$ cat config.mk
export PLATFORM = asap7
export DESIGN_NAME = muldiv_ctrl
export DESIGN_NICKNAME = d
export VERILOG_FILES = /design/src/rtl/muldiv_ctrl_pkg.sv /design/src/rtl/muldiv_ctrl_hilo_regs.sv /design/src/rtl/muldiv_ctrl.sv
export SDC_FILE = /design/constraint.sdc
export NUM_CORES = 1
export LEC_CHECK = 0
export BUFFER_PORTS_ARGS = -buffer_cell BUFx3_ASAP7_75t_R
export CAP_MARGIN = 0
export CORE_MARGIN = 1
export CORE_UTILIZATION = 48
export CORNER = TC
export CTS_BUF_LIST = BUFx2_ASAP7_75t_R BUFx4_ASAP7_75t_R BUFx8_ASAP7_75t_R
export CTS_CLUSTER_SIZE = 12
export DETAILED_ROUTE_END_ITERATION = 7
export PLACE_DENSITY = 0.86
export SKIP_LAST_GASP = 1
export SYNTH_ARGS = -nofsm -noshare
export SYNTH_HDL_FRONTEND = slang
export SYNTH_SLANG_ARGS = --single-unit
$ cat constraint.sdc
# times in ps, capacitances in fF
create_clock -name clk -period 330 [get_ports clk]
set_input_delay 33 -clock clk [delete_from_list [all_inputs] [get_ports clk]]
set_output_delay 33 -clock clk [all_outputs]
set_load 10 [all_outputs]
$ cat src/rtl/muldiv_ctrl_pkg.sv
// Shared definitions for the HI/LO multiply/divide controller.
//   i32 / i64   : plain 32- and 64-bit word types
//   muldiv_op_t : 4-bit request opcode driven by the execute stage
//   op_is_signed: true for the two's-complement flavours of each operation
package muldiv_ctrl_pkg;

  typedef logic [31:0] i32;
  typedef logic [63:0] i64;

  typedef enum logic [3:0] {
    OP_NOP   = 4'd0,
    OP_MULT  = 4'd1,
    OP_MULTU = 4'd2,
    OP_DIV   = 4'd3,
    OP_DIVU  = 4'd4,
    OP_MTHI  = 4'd5,
    OP_MTLO  = 4'd6,
    OP_MADD  = 4'd7,
    OP_MADDU = 4'd8,
    OP_MSUB  = 4'd9,
    OP_MSUBU = 4'd10
  } muldiv_op_t;

  function automatic logic op_is_signed(muldiv_op_t op);
    return op inside {OP_MULT, OP_DIV, OP_MADD, OP_MSUB};
  endfunction

endpackage

$ cat src/rtl/muldiv_ctrl_hilo_regs.sv
// Architectural HI/LO register pair with independent write enables.
//   clk, resetn     : clock, asynchronous active-low reset (clears HI and LO)
//   wr_hi, wr_lo    : load hi_d into HI / lo_d into LO at the next edge
//   hi_d, lo_d      : next values
//   hi, lo          : current register values
module muldiv_ctrl_hilo_regs
  import muldiv_ctrl_pkg::*;
(
  input  logic clk,
  input  logic resetn,
  input  logic wr_hi,
  input  logic wr_lo,
  input  i32   hi_d,
  input  i32   lo_d,
  output i32   hi,
  output i32   lo
);

  always_ff @(posedge clk or negedge resetn) begin
    if (!resetn) begin
      hi <= '0;
      lo <= '0;
    end else begin
      if (wr_hi) hi <= hi_d;
      if (wr_lo) lo <= lo_d;
    end
  end

endmodule

$ cat src/rtl/muldiv_ctrl.sv
// Sequencing controller for the HI/LO unit. Accepts one request at a time,
// drives the external multicycle multiplier/divider through valid/done
// handshakes, owns HI/LO, reports busy and aborts in-flight work on flush.
//   req_valid/req_ready/req_op/req_a/req_b : request from execute stage
//   flush                                  : cancel in-flight op, block accept
//   busy, hi, lo                           : status and architectural HI/LO
//   mul_valid/mul_sig/mul_a/mul_b/mul_done/mul_c       : multiplier handshake
//   div_valid/div_sig/div_a/div_b/div_done/div_q/div_r : divider handshake
// Build option: define MULDIV_MADD_EN to enable MADD/MADDU/MSUB/MSUBU, which
// add an ACC state accumulating the latched product into {HI,LO}. Without it
// those opcodes are accepted as NOPs.
module muldiv_ctrl
  import muldiv_ctrl_pkg::*;
(
  input  logic       clk,
  input  logic       resetn,
  input  logic       req_valid,
  output logic       req_ready,
  input  muldiv_op_t req_op,
  input  i32         req_a,
  input  i32         req_b,
  input  logic       flush,
  output logic       busy,
  output i32         hi,
  output i32         lo,
  output logic       mul_valid,
  output logic       mul_sig,
  output i32         mul_a,
  output i32         mul_b,
  input  logic       mul_done,
  input  i64         mul_c,
  output logic       div_valid,
  output logic       div_sig,
  output i32         div_a,
  output i32         div_b,
  input  logic       div_done,
  input  i32         div_q,
  input  i32         div_r
);

`ifdef MULDIV_MADD_EN
  typedef enum logic [1:0] {S_IDLE, S_MUL, S_DIV, S_ACC} state_t;
`else
  typedef enum logic [1:0] {S_IDLE, S_MUL, S_DIV} state_t;
`endif

  state_t state, state_nxt;
  i32     op_a, op_b;
  logic   op_sig;
  logic   accept;
  logic   wr_hi, wr_lo;
  i32     hi_d, lo_d;

`ifdef MULDIV_MADD_EN
  i64   prod;
  logic op_acc, op_sub;
  i64   acc_res;

  assign acc_res = op_sub ? ({hi, lo} - prod) : ({hi, lo} + prod);
`endif

  assign req_ready = (state == S_IDLE) && !flush;
  assign accept    = req_valid && req_ready;
  assign busy      = (state != S_IDLE);

  // Engine requests come straight from the state, so they are mutually
  // exclusive and drop the cycle after a flush returns us to IDLE.
  assign mul_valid = (state == S_MUL);
  assign div_valid = (state == S_DIV);
  assign mul_sig   = op_sig;
  assign div_sig   = op_sig;
  assign mul_a     = op_a;
  assign mul_b     = op_b;
  assign div_a     = op_a;
  assign div_b     = op_b;

  always_ff @(posedge clk or negedge resetn) begin
    if (!resetn) begin
      state  <= S_IDLE;
      op_a   <= '0;
      op_b   <= '0;
      op_sig <= 1'b0;
    end else begin
      state <= state_nxt;
      if (accept) begin
        op_a   <= req_a;
        op_b   <= req_b;
        op_sig <= op_is_signed(req_op);
      end
    end
  end

`ifdef MULDIV_MADD_EN
  always_ff @(posedge clk or negedge resetn) begin
    if (!resetn) begin
      op_acc <= 1'b0;
      op_sub <= 1'b0;
      prod   <= '0;
    end else begin
      if (accept) begin
        op_acc <= req_op inside {OP_MADD, OP_MADDU, OP_MSUB, OP_MSUBU};
        op_sub <= req_op inside {OP_MSUB, OP_MSUBU};
      end
      if (state == S_MUL && mul_done) prod <= mul_c;
    end
  end
`endif

  always_comb begin
    state_nxt = state;
    wr_hi     = 1'b0;
    wr_lo     = 1'b0;
    hi_d      = '0;
    lo_d      = '0;
    case (state)
      S_IDLE: begin
        if (accept) begin
          case (req_op)
            OP_MTHI: begin
              wr_hi = 1'b1;
              hi_d  = req_a;
            end
            OP_MTLO: begin
              wr_lo = 1'b1;
              lo_d  = req_a;
            end
            OP_MULT, OP_MULTU: state_nxt = S_MUL;
            // Divide by zero is accepted but never reaches the divider.
            OP_DIV, OP_DIVU: if (req_b != '0) state_nxt = S_DIV;
`ifdef MULDIV_MADD_EN
            OP_MADD, OP_MADDU, OP_MSUB, OP_MSUBU: state_nxt = S_MUL;
`endif
            default: ;
          endcase
        end
      end
      S_MUL: begin
        // Flush wins over a coincident done.
        if (flush) begin
          state_nxt = S_IDLE;
        end else if (mul_done) begin
`ifdef MULDIV_MADD_EN
          if (op_acc) begin
            state_nxt = S_ACC;
          end else begin
            state_nxt    = S_IDLE;
            wr_hi        = 1'b1;
            wr_lo        = 1'b1;
            {hi_d, lo_d} = mul_c;
          end
`else
          state_nxt    = S_IDLE;
          wr_hi        = 1'b1;
          wr_lo        = 1'b1;
          {hi_d, lo_d} = mul_c;
`endif
        end
      end
      S_DIV: begin
        if (flush) begin
          state_nxt = S_IDLE;
        end else if (div_done) begin
          state_nxt = S_IDLE;
          wr_hi     = 1'b1;
          wr_lo     = 1'b1;
          hi_d      = div_r;
          lo_d      = div_q;
        end
      end
`ifdef MULDIV_MADD_EN
      S_ACC: begin
        state_nxt = S_IDLE;
        if (!flush) begin
          wr_hi        = 1'b1;
          wr_lo        = 1'b1;
          {hi_d, lo_d} = acc_res;
        end
      end
`endif
      default: state_nxt = S_IDLE;
    endcase
  end

  muldiv_ctrl_hilo_regs u_hilo_regs (
    .clk    (clk),
    .resetn (resetn),
    .wr_hi  (wr_hi),
    .wr_lo  (wr_lo),
    .hi_d   (hi_d),
    .lo_d   (lo_d),
    .hi     (hi),
    .lo     (lo)
  );

endmodule

# ---- Word level (Yosys, flattened, before mapping)
# Cells that the tools add are included.
# Widths: inputs -> output; s select.
dict set report word_totals {
  ff_bits 131
  output_inout_bits 198
}
dict set report classes {
  mux 32
  n_eq_ne 15
  reduce_logical 10
}
# op n
set ops {}
lappend ops {{$mux 32} 12}
lappend ops {{$pmux 32 s3} 2}
lappend ops {{$reduce_bool 32->1} 1}
lappend ops {{$eq 4x3->1 const B} 4}
lappend ops {{$mux 2} 6}
lappend ops {{$eq 4x2->1 const B} 2}
lappend ops {{$mux 1} 8}
lappend ops {{$ne 3x2->1 const B} 2}
lappend ops {{$pmux 1 s3} 2}
lappend ops {{$pmux 2 s3} 1}
lappend ops {{$reduce_and 5->1} 1}
lappend ops {{$eq 4x1->1 const B} 1}
lappend ops {{$eq 4x4->1 const B} 1}
lappend ops {{$pmux 2 s2} 1}
lappend ops {{$reduce_bool 4->1} 1}
lappend ops {{$reduce_or 2->1} 2}
lappend ops {{$ne 3x1->1 const B} 1}
lappend ops {{$ne 3x3->1 const B} 1}
lappend ops {{$eq 2x1->1 const B} 1}
lappend ops {{$eq 2x2->1 const B} 1}
lappend ops {{$logic_and 1x1->1} 2}
lappend ops {{$logic_not 2->1} 1}
lappend ops {{$ne 2x2->1 const B} 1}
lappend ops {{$reduce_bool 2->1} 1}
lappend ops {{$logic_not 1->1} 1}

# ---- Logic depth before layout (Yosys ltp)
# Gate-level depths: netlist of run 1.
dict set report depth {
  depth_word 5
  ltp_mapped 7
  depth_no_buf 5
}

# ---- Cells and area by module
# Synthesis of run 1 repeated with hierarchy kept, for this count alone.
dict set report unflattened {
  cells_unflattened 742
  hier_area_um2 104.947
}
# mod cells_each seq_area_each_um2 area_per_inst_um2 n_inst
set modules_own_cells {}
lappend modules_own_cells {muldiv_ctrl 471 25.398 63.204 1}
lappend modules_own_cells {muldiv_ctrl_hilo_regs 271 24.261 41.743 1}

# ---- Worst setup path before layout of run 1
# No wires, ideal clock.
dict set report synth_timing {
  path_kind {register to register}
  startpoint {register state[1]}
  endpoint {register u_hilo_regs.lo[20]}
  stages_incl_launch_ff 7
  t_arrival_ps 258.1
  synth_period_minus_slack_ps 276.9
  setup_time_ps 18.8
  path_slack_ps 53.1
  t_required_ps 311.2
  path_cell_list {DFFASRHQNx1 > AND4x1 > BUFx3 > AND5x2 > BUFx2 > OR3x1 > OA21x2}
}
dict set report synth_via {
  elab_chain_cells 5
  word_cells_on_any_way 9
  cone_classes {eq/ne: 2; mux: 4; reduce/logical: 3}
}
# item line
set synth_rtl {}
lappend synth_rtl {{start, declared} muldiv_ctrl.sv:47} ;# state_t state, state_nxt;
lappend synth_rtl {{start signal, assigned} muldiv_ctrl.sv:84} ;# state <= state_nxt;
lappend synth_rtl {{$logic_not 2->1} {muldiv_ctrl.sv:62, muldiv_ctrl.sv:115}}
lappend synth_rtl {{$logic_and 1x1->1} muldiv_ctrl.sv:62} ;# assign req_ready = (state == S_IDLE) && !flush;
lappend synth_rtl {{$logic_and 1x1->1} muldiv_ctrl.sv:63} ;# assign accept = req_valid && req_ready;
lappend synth_rtl {{$mux 32 or $mux 1 (tied branches)} muldiv_ctrl.sv:117} ;# if (accept) begin
lappend synth_rtl {{$pmux 32 s3 or $pmux 1 s3 (tied branches)} muldiv_ctrl.sv:115} ;# case (state)
lappend synth_rtl {{end signal, assigned} muldiv_ctrl_hilo_regs.sv:25} ;# if (wr_lo) lo <= lo_d;
lappend synth_rtl {{end, declared} muldiv_ctrl_hilo_regs.sv:16} ;# output i32 lo
# Several ways; a longest one is shown, not always the timed one.
# A chain may end at the register's enable or synchronous reset.

# ---- Worst setup path in the final report of run 1
dict set report layout_timing {
  startpoint {register state[0]}
  endpoint {register u_hilo_regs.hi[29]}
}
dict set report layout_via {
  elab_chain_cells 5
  word_cells_on_any_way 9
  cone_classes {eq/ne: 2; mux: 4; reduce/logical: 3}
}
# item line
set layout_rtl {}
lappend layout_rtl {{$logic_not 2->1} {muldiv_ctrl.sv:62, muldiv_ctrl.sv:115}}
lappend layout_rtl {{$logic_and 1x1->1} muldiv_ctrl.sv:62}
lappend layout_rtl {{$logic_and 1x1->1} muldiv_ctrl.sv:63}
lappend layout_rtl {{$mux 32 or $mux 1 (tied branches)} muldiv_ctrl.sv:117}
lappend layout_rtl {{$pmux 32 s3 or $pmux 1 s3 (tied branches)} muldiv_ctrl.sv:115}
lappend layout_rtl {{end signal, assigned} muldiv_ctrl_hilo_regs.sv:24} ;# if (wr_hi) hi <= hi_d;
lappend layout_rtl {{end, declared} muldiv_ctrl_hilo_regs.sv:15} ;# output i32 hi,
# Several ways; a longest one is shown, not always the timed one.

==> results of run 1 <==
-- Yosys cell counts (all sizes together) --
| master | instances |
|---|---|
| DFFASRHQN | 131 |
| OR2 | 1 |
| INV | 137 |
| AO21 | 102 |
| AO222 | 32 |
| OR3 | 8 |
| OR4 | 7 |
| AO22 | 32 |
| AO221 | 28 |
| AND4 | 3 |
| OR5 | 4 |
| NAND2 | 2 |
| AND5 | 3 |
| OA211 | 3 |
| TIEHI | 1 |
| AND2 | 3 |
| BUF | 108 |
| OA21 | 4 |
| NOR2 | 68 |
| OAI21 | 1 |
| AOI21 | 2 |
-- path summary, 6_finish.rpt --
kind / start / endpoint / slack (ps)
setup / recovery: state[0] / u_hilo_regs.hi[29] / 11
hold / removal: req_b[6] / div_b[6] / 8
max in group asynchronous: resetn / div_b[31] / 218
min in group asynchronous: resetn / div_sig / 15
hold reg to reg: u_hilo_regs.hi[25] / u_hilo_regs.hi[25] / 70
setup reg to reg: state[0] / u_hilo_regs.hi[29] / 11
-- metal layers --
layer	GRT usage (%)	part of all wire, %
M7	0	0
M6	0	0
M5	7.29	7.8
M4	6.17	16
M3	31.6	48
M2	30.8	29
-- kinds of logic after synthesis --
family / after synthesis / share of synthesized area [%]
AOI/OAI and AO/OA: 204 / 24.6
other: 1 / 0.0450
buffers and inverters: 245 / 14.5
and+or+nand+nor: 99 / 9.70
DFF: 131 / 51.1
-- sequential cells by signal, indices dropped and copies added (netlist names) --
register and flops:
div_a 32, state 2, u_hilo_regs.lo 32, div_sig 1, u_hilo_regs.hi 32, div_b 32
-- cell type report --
| type | instances | area [um2] | share of cell area, % |
|---|---|---|---|
| clock buffer | 19 | 3.25 | 2.07 |
| clock inverter | 13 | 1.02 | 0.649 |
| inverter | 137 | 6.01 | 3.82 |
| multi-input combinational | 303 | 33.3 | 21.2 |
| sequential | 131 | 49.7 | 31.6 |
| tap | 104 | 3.03 | 1.93 |
| tie | 131 | 5.73 | 3.65 |
| timing repair buffer | 670 | 55.1 | 35.1 |
-- worst min-delay path: stages --
cell,delay [ps]
BUFx2,15
BUFx3,16
BUFx2,17
AO21x1,19
-- timing repair --
action / in CTS / in global routing
hold endpoints to repair: 179 / 2
gates resized for setup: 0 / 0
hold buffers: 252 / 4
-- power by group through the flow --
stage	logic [mW]	registers (mW)	clock network, mW
floorplan	1.97	0.896	0
global placement	2.51	0.904	0
detailed placement	2.53	0.906	0
CTS	2.60	0.897	0.399
global route	2.67	0.912	0.415
finish	2.62	0.902	0.398
==> impl_results.md, run 1 <==
- Final Hold Vio Count: 0
- I/O Pins: 400
- H-tree levels: 4
- Setup Skew: 3.68 ps
- Diode count: 0
- Max-Slew Margin vs Limit: 42.0%
- GR Overflow Total: 0
- Critical path type: reg2reg
- Worst Tran Pin Value: 186 ps
- Worst EP required: ~390 ps
- Pwr Total: between 3 and 4 mW
- CTS tree: built
- Slowest cell on the critical path: DFFASRHQNx1
- Synth area leaders: DFFASRHQNx1, AO21x1, BUFx2
- Die area: 263 um2
- Final core utilization: just under 80%
- I/O Buffers: 399
- Power share of the clock group: a little over 10%
- CTS max path bufs: 2
- Mapped Avg Cell Area: 0.143 um2
- Initial Util: about 49%
- Share of the synthesized area in the top cell type: 51.1%
- Critical path endpoint category: flip-flop
- Share of cells above drive strength 1: between 50% and 60%
- Avg WL per Cell: 2.27 um
- Iter 0 DRT Violations: 232
- Core box area: between 150 and 200 um2
- Combinational share of power: 66.8%
- Gpl congestion: slightly below 0.6
- Post-Syn Area: 97.1 um2
- DR WL M4: about 540 um
- Via count: 10,100
- Crit. path cell count: 7
- Min Tclk post-route: 319 ps
- Final Non-Filler Cells: 1,508
- Root Driver: BUFx4
- Vias per cell: 6.68
- Post-CTS Setup Bufs: 0
- Final WL: 3420 um
- Max Slew Vio Count: 0
- Worst setup SP type: flip-flop
- Die W: ~16 um
- M3 wire len: approximately 1600 um
- Count of different cell masters after synthesis: 26
- M2 WL: roughly 1000 um
- Psw: approximately 2.1 mW
- Placed inst area: 134 um2
- Nets@finish: 1,593
- Fin worst setup slack: 11.1 ps
- Final ANT Viol Nets: 0
- CP cell instances: BUFx3 > INVx1 > AND4x1 > BUFx6f > AO222x2 > BUFx2 > AO21x1
- Warnings from Yosys: 1
- Min Hold Slack: 7.80 ps
- Die height: roughly 16 um
- First-pass DRT Iterations: 4
- Register area share after synthesis: 51.1%
- Crit-path max FO: 64
- Final HPWL DP: 2240 um
- Worst r2r path cells: 7
- Final instance area: 157 um2
- All-Layer GR Usage: roughly 15%
- CTS buffer count: 17
- Crit-path max cell delay: about 60 ps
- Switching portion of total power: 54.2%
- DP Cell Count: roughly 1,200
- Clock slew at reported path FFs: 17 ps
- Vias in the first global route: between 9,000 and 10,000
- Filler cell count: 792
- Worst-Skew Late Latency: 77 ps
- Post-Synthesis Cells: 680
- Seq pwr share: 23.0%
- Dpl ws: 33.2 ps
- # clock sinks: 131
- Final worst-path cycle share: 96.7%
- CP bufs+invs: 4
- Crit path DAT: 377 ps
- Final setup TNS: 0 ps
- Area grow syn2layout: 61.8%
- Hold Path Depth: 4
- Pint: roughly 1.8 mW
- Fmax: 3.14 GHz
- P_leak: 124 nW
- Largest delay share family, worst path: buffers and inverters
- Cell taking the most area after synthesis: DFFASRHQNx1
- Commonest non-fill, non-tap cell in the layout: BUFx3
- IR drop worst, VDD: 0.00874 V
- Most frequent cells in the layout: BUFx3, BUFx2, INVx1
- Cell Pwr Density: 24,900 mW/mm2
- Max-Cap Viols: 0
- Final setup fails: 0
- Largest net degree at the start of global routing: 93
- # DRC: 0
- Hold WC Path Type: in2reg
- Status: finished, final reports clean
- Number of synthesized register bits: 131
- Rows: 52
- Unrepaired setup endpoints after global routing: no
- First-pass GRT wire length: 5110 um
Note: power is estimated with default switching activity, not from simulation.
==> run 2, diff against run 1 <==
--- a/config.mk
+++ b/config.mk
@@ -13,6 +13,7 @@
 export CTS_BUF_LIST = BUFx2_ASAP7_75t_R BUFx4_ASAP7_75t_R BUFx8_ASAP7_75t_R
 export CTS_CLUSTER_SIZE = 12
 export DETAILED_ROUTE_END_ITERATION = 7
+export HOLD_SLACK_MARGIN = 2.0
 export PLACE_DENSITY = 0.86
 export SKIP_LAST_GASP = 1
 export SYNTH_ARGS = -nofsm -noshare
==> constraint.sdc (replaced) <==
# times in ps, capacitances in fF
create_clock -name clk -period 320 [get_ports clk]
set_input_delay 32 -clock clk [delete_from_list [all_inputs] [get_ports clk]]
set_output_delay 32 -clock clk [all_outputs]
set_load 10 [all_outputs]
==> impl_results.md, run 2 (synthesis gave the netlist of run 1 again) <==
- Multi-input gate area: 33.4 um2
- # clock sinks: 131
- Min Tclk post-route: roughly 320 ps
- Final Non-Filler Cells: 1,506
- Worst Tran Pin Value: 224 ps
- Hold Path Depth: 4
- CTS max path bufs: 2
- CP cell instances: BUFx3 > INVx1 > AND4x1 > BUFx6f > AO222x2 > BUFx2 > AO21x1
- I/O Pins: 400
- IR drop worst, VDD: 0.00907 V
- Final Hold Vio Count: 0
- Avg WL per Cell: 2.31 um
- Most frequent cells in the layout: BUFx3, BUFx2, INVx1
- M2 WL: 941 um
- Die height: approximately 16 um
- M3 wire len: 1720 um
- Filler cell count: 762
- Critical path type: reg2reg
- Nets@finish: 1,591
- Crit path DAT: between 300 and 400 ps
- Die W: 16.2 um
- Worst r2r path cells: 7
- Placed inst area: 134 um2
- Crit-path max FO: 64
- First-pass GRT wire length: 5120 um
- Largest delay share family, worst path: buffers and inverters
- I/O Buffers: 399
- Status: finished, final reports clean
- Dpl ws: 22.1 ps
- Min-delay src: req_b[1]
- DP Cell Count: 1,219
- All-Layer GR Usage: 15.5%
- Worst-Skew Late Latency: ~78 ps
- Rows: 52
- Hold WC Path Type: in2reg
- Hold Path End: div_b[1]
- CTS tree: built
- Diode count: 0
- Max-Slew Margin vs Limit: between 20% and 30%
- Final setup fails: 0
- Final WL: between 3000 and 4000 um
- Cell Pwr Density: 25,800 mW/mm2
- Vias in the first global route: 9,595
- Slowest cell on the critical path: DFFASRHQNx1
- Final worst-path cycle share: 99.4%
- CTS buffer count: 17
- Gpl congestion: 0.587
- Clock slew at reported path FFs: 16 ps
- Fmax: between 3 and 4 GHz
- Seq. cell area: 49.7 um2
- Root Driver: BUFx4
- Worst R2R Start: state[0]
- R2R Setup Slk: 2 ps
- Final HPWL DP: between 2000 and 2500 um
- Commonest non-fill, non-tap cell in the layout: BUFx3
- # DRC: 0
- Worst EP required: 378 ps
- DR WL M4: 577 um
- Fin worst setup slack: 1.98 ps
- GR Overflow Total: 0
- Crit-path max cell delay: between 60 and 70 ps
- Share of cells above drive strength 1: 53.6%
- R2R Path End: u_hilo_regs.hi[15]
- Initial Util: 48.9%
- Via count: between 10,000 and 15,000
- Final instance area: 157 um2
- Crit. Startpoint: state[0]
- Max Slew Vio Count: 0
- Setup Skew: just under 4 ps
- Pwr Total: between 4 and 5 mW
- H-tree levels: 4
- CP bufs+invs: 4
- Worst setup SP type: flip-flop
- Final setup TNS: 0 ps
- Die area: about 260 um2
- Core box area: 199 um2
- Max-Cap Viols: 0
- First-pass DRT Iterations: 4
- Final ANT Viol Nets: 0
- Largest net degree at the start of global routing: 131
- P_leak: 124 nW
- Vias per cell: 6.74
- Iter 0 DRT Violations: 274
- Area grow syn2layout: 61.9%
- Critical path endpoint category: flip-flop
==> run 2: worst max path at each step <==
| stage | to | cells past startpoint |
|---|---|---|
| 3_3_place_gp | u_hilo_regs.lo[16] | 6 |
| 2_1_floorplan | u_hilo_regs.lo[20] | 6 |
| 5_1_grt | u_hilo_regs.hi[13] | 7 |
| 4_1_cts | u_hilo_regs.lo[8] | 6 |
| 3_5_place_dp | u_hilo_regs.lo[8] | 6 |
| 6_report | u_hilo_regs.hi[15] | 7 |
==> run 2: repair_timing <==
item / 4_1_cts / 5_1_grt
setup buffers: 0 / 0
endpoints found under the setup margin: 0 / 23
endpoints found under the hold margin: 174 / 2
hold buffers: 251 / 4
gates resized for setup: 0 / 6
==> run 2: final cells by class <==
cell class | count | area share [%]
Timing Repair Buffer | 668 | 35.0
Sequential cell | 131 | 31.6
Multi-Input combinational cell | 303 | 21.2
Inverter | 137 | 3.83
Tie cell | 131 | 3.64
Clock buffer | 20 | 2.11
Tap cell | 104 | 1.93
Clock inverter | 12 | 0.630
==> run 2: power breakdown <==
group / internal, mW / switching [mW] / total [mW] / leakage (nW)
clock: 0.214 / 0.197 / 0.411 / 5.61
combinational: 0.840 / 1.87 / 2.71 / 96.5
sequential: 0.803 / 0.131 / 0.933 / 22.2
total: 1.86 / 2.20 / 4.05 / 124
==> run 2: through the flow <==
stage	util, %	hold WS, ps
finish	79.2	6.87
CTS	79.0	-1.73
global placement	67.6	56.0
global route	79.2	2.42
floorplan	-	10.8
detailed placement	67.6	56.2
==> run 2: tightest hold or removal path: cells and delay by family <==
| kind | cells | cell delay (ps) |
|---|---|---|
| AOI/OAI and AO/OA | 1 | 20 |
| buffers and inverters | 3 | 48 |
==> run 2: layer usage <==
layer  global-route usage [%]  up-vias
M7                          0        -
M6                          0        0
M5                       6.61        2
M4                       7.11      266
M3                       32.4     1170
M2                       30.0     5186
M1                          -     3532
==> run 3, diff against run 2 <==
--- a/config.mk
+++ b/config.mk
@@ -14,7 +14,7 @@
 export CTS_CLUSTER_SIZE = 12
 export DETAILED_ROUTE_END_ITERATION = 7
 export HOLD_SLACK_MARGIN = 2.0
-export PLACE_DENSITY = 0.86
+export PLACE_DENSITY_LB_ADDON = 0.15
 export SKIP_LAST_GASP = 1
 export SYNTH_ARGS = -nofsm -noshare
 export SYNTH_HDL_FRONTEND = slang
==> impl_results.md, run 3 (synthesis gave the netlist of run 1 again) <==
- DR WL M4: 513 um
- Final WL: 3210 um
- Placed inst area: about 130 um2
- Worst setup SP type: flip-flop
- Filler cell count: 908
- Worst EP required: 379 ps
- Max Slew Vio Count: 0
- # DRC: 0
- Dpl ws: about 11 ps
- Critical path type: reg2reg
- Clock slew at reported path FFs: 17 ps
- Rows: 52
- First-pass DRT Iterations: 5
- Fin worst setup slack: between 5 and 6 ps
- Fmax: 3.18 GHz
- Crit path DAT: 373 ps
- First-pass GRT wire length: between 4000 and 5000 um
- IR drop worst, VDD: 0.00823 V
- Final Non-Filler Cells: 1,510
- Final ANT Viol Nets: 0
- Avg WL per Cell: 2.12 um
- Worst-Skew Late Latency: roughly 77 ps
- Die area: 263 um2
- Initial Util: 48.9%
- Final worst-path cycle share: a little over nine tenths
- Final setup TNS: 0 ps
- Share of cells above drive strength 1: 53.4%
- Critical path endpoint category: flip-flop
- Vias per cell: 6.56
- H-tree levels: 4
- Status: finished, final reports clean
- Largest net degree at the start of global routing: 107
- Vias in the first global route: 9,646
- GR Overflow Total: 0
- All-Layer GR Usage: 14.4%
- Root Driver: BUFx4
- Min Tclk post-route: approximately 310 ps
- CTS buffer count: 17
- Unrepaired setup endpoints after global routing: no
- Most frequent cells in the layout: BUFx3, BUFx2, INVx1
- DP Cell Count: 1,222
- CTS max path bufs: 2
- Final HPWL DP: 2240 um
- Core box area: 199 um2
- Worst Tran Pin Value: 219 ps
- I/O Pins: 400
- Diode count: 0
- Nets@finish: 1,596
- Die W: between 15 and 20 um
- M3 wire len: 1540 um
- Final instance area: 158 um2
- Final setup fails: 0
- P_leak: 125 nW
- Seq. cell area: 49.7 um2
- Max-Slew Margin vs Limit: between 30% and 40%
- Hold WC Path Type: in2reg
- Max-Cap Viols: 0
- Commonest non-fill, non-tap cell in the layout: BUFx3
- Gpl congestion: 0.595
- Setup Skew: 4.09 ps
- M2 WL: 933 um
- Multi-input gate area: ~33 um2
- I/O Buffers: 399
- Die height: 16.2 um
- # clock sinks: 131
- Iter 0 DRT Violations: 277
- Via count: between 9,000 and 10,000
- CTS tree: built
- Final Hold Vio Count: 0
- Crit-path max FO: 13
- Area grow syn2layout: 62.3%
- Cell Pwr Density: 25,500 mW/mm2
[run 3: changes by cell type in the layout (fill, tap and decap cells not counted), sizes merged]
| cell | delta |
|---|---|
| BUF | +3 |
| NOR2 | +1 |
[run 3: per-layer routing]
metal | share of wire (%) | GRT usage [%] | vias up
M5 | 6.8 | 6.00 | 6
M2 | 29 | 28.9 | 5082
M4 | 16 | 7.08 | 256
M6 | 0 | 0 | 2
M1 | - | - | 3542
M3 | 48 | 29.1 | 1021
M7 | 0 | 0 | -
[run 3: final timing paths]
| kind | from | endpoint | slack, ps | depth (start not counted) |
|---|---|---|---|---|
| setup / recovery | state[1] | u_hilo_regs.hi[25] | 6 | 6 |
| hold / removal | req_b[12] | div_b[12] | 7 | 4 |
| setup reg to reg | state[1] | u_hilo_regs.hi[25] | 6 | 6 |
| hold reg to reg | u_hilo_regs.hi[10] | u_hilo_regs.hi[10] | 70 | 2 |
| max in group asynchronous | resetn | div_b[6] | 238 | 4 |
| min in group asynchronous | resetn | div_b[25] | 9 | 4 |
[run 3: critical path: stages, from the launching register on]
cell         delay, ps
DFFASRHQNx1         75
AND4x1              54
AND5x2              63
BUFx6f              34
AO222x2             30
BUFx2               18
AO21x1              15
[run 3: repair_timing]
| action | in CTS | in global routing |
|---|---|---|
| gates resized for setup | 0 | 1 |
| hold endpoints to repair | 163 | 4 |
| hold buffers | 251 | 4 |
| setup buffers | 0 | 1 |
| setup endpoints to repair | 0 | 46 |
[run 3: final cells by class]
class                   count  share of cell area [%]
tie cells                 131                    3.63
flip-flops and latches    131                    31.5
multi-input cells         304                    21.2
well taps                 104                    1.92
inverters                 137                    3.81
clock buffers              19                    2.06
clock inverters            12                   0.638
repair buffers            672                    35.2
[run 3: power breakdown]
part	leakage (nW)	internal, mW	switching (mW)
sequential	22.2	0.803	0.128
combinational	97.1	0.839	1.85
clock	5.57	0.211	0.200
total	125	1.85	2.18
[run 3: through the flow]
stage	power (mW)	hold slack, ps	utilization, %
finish	4.03	7.34	79.4
global route	4.11	2.35	79.4
CTS	4.02	-2.40	79.1
detailed placement	3.54	49.6	67.8
global placement	3.53	48.9	67.8
floorplan	2.96	10.8	-
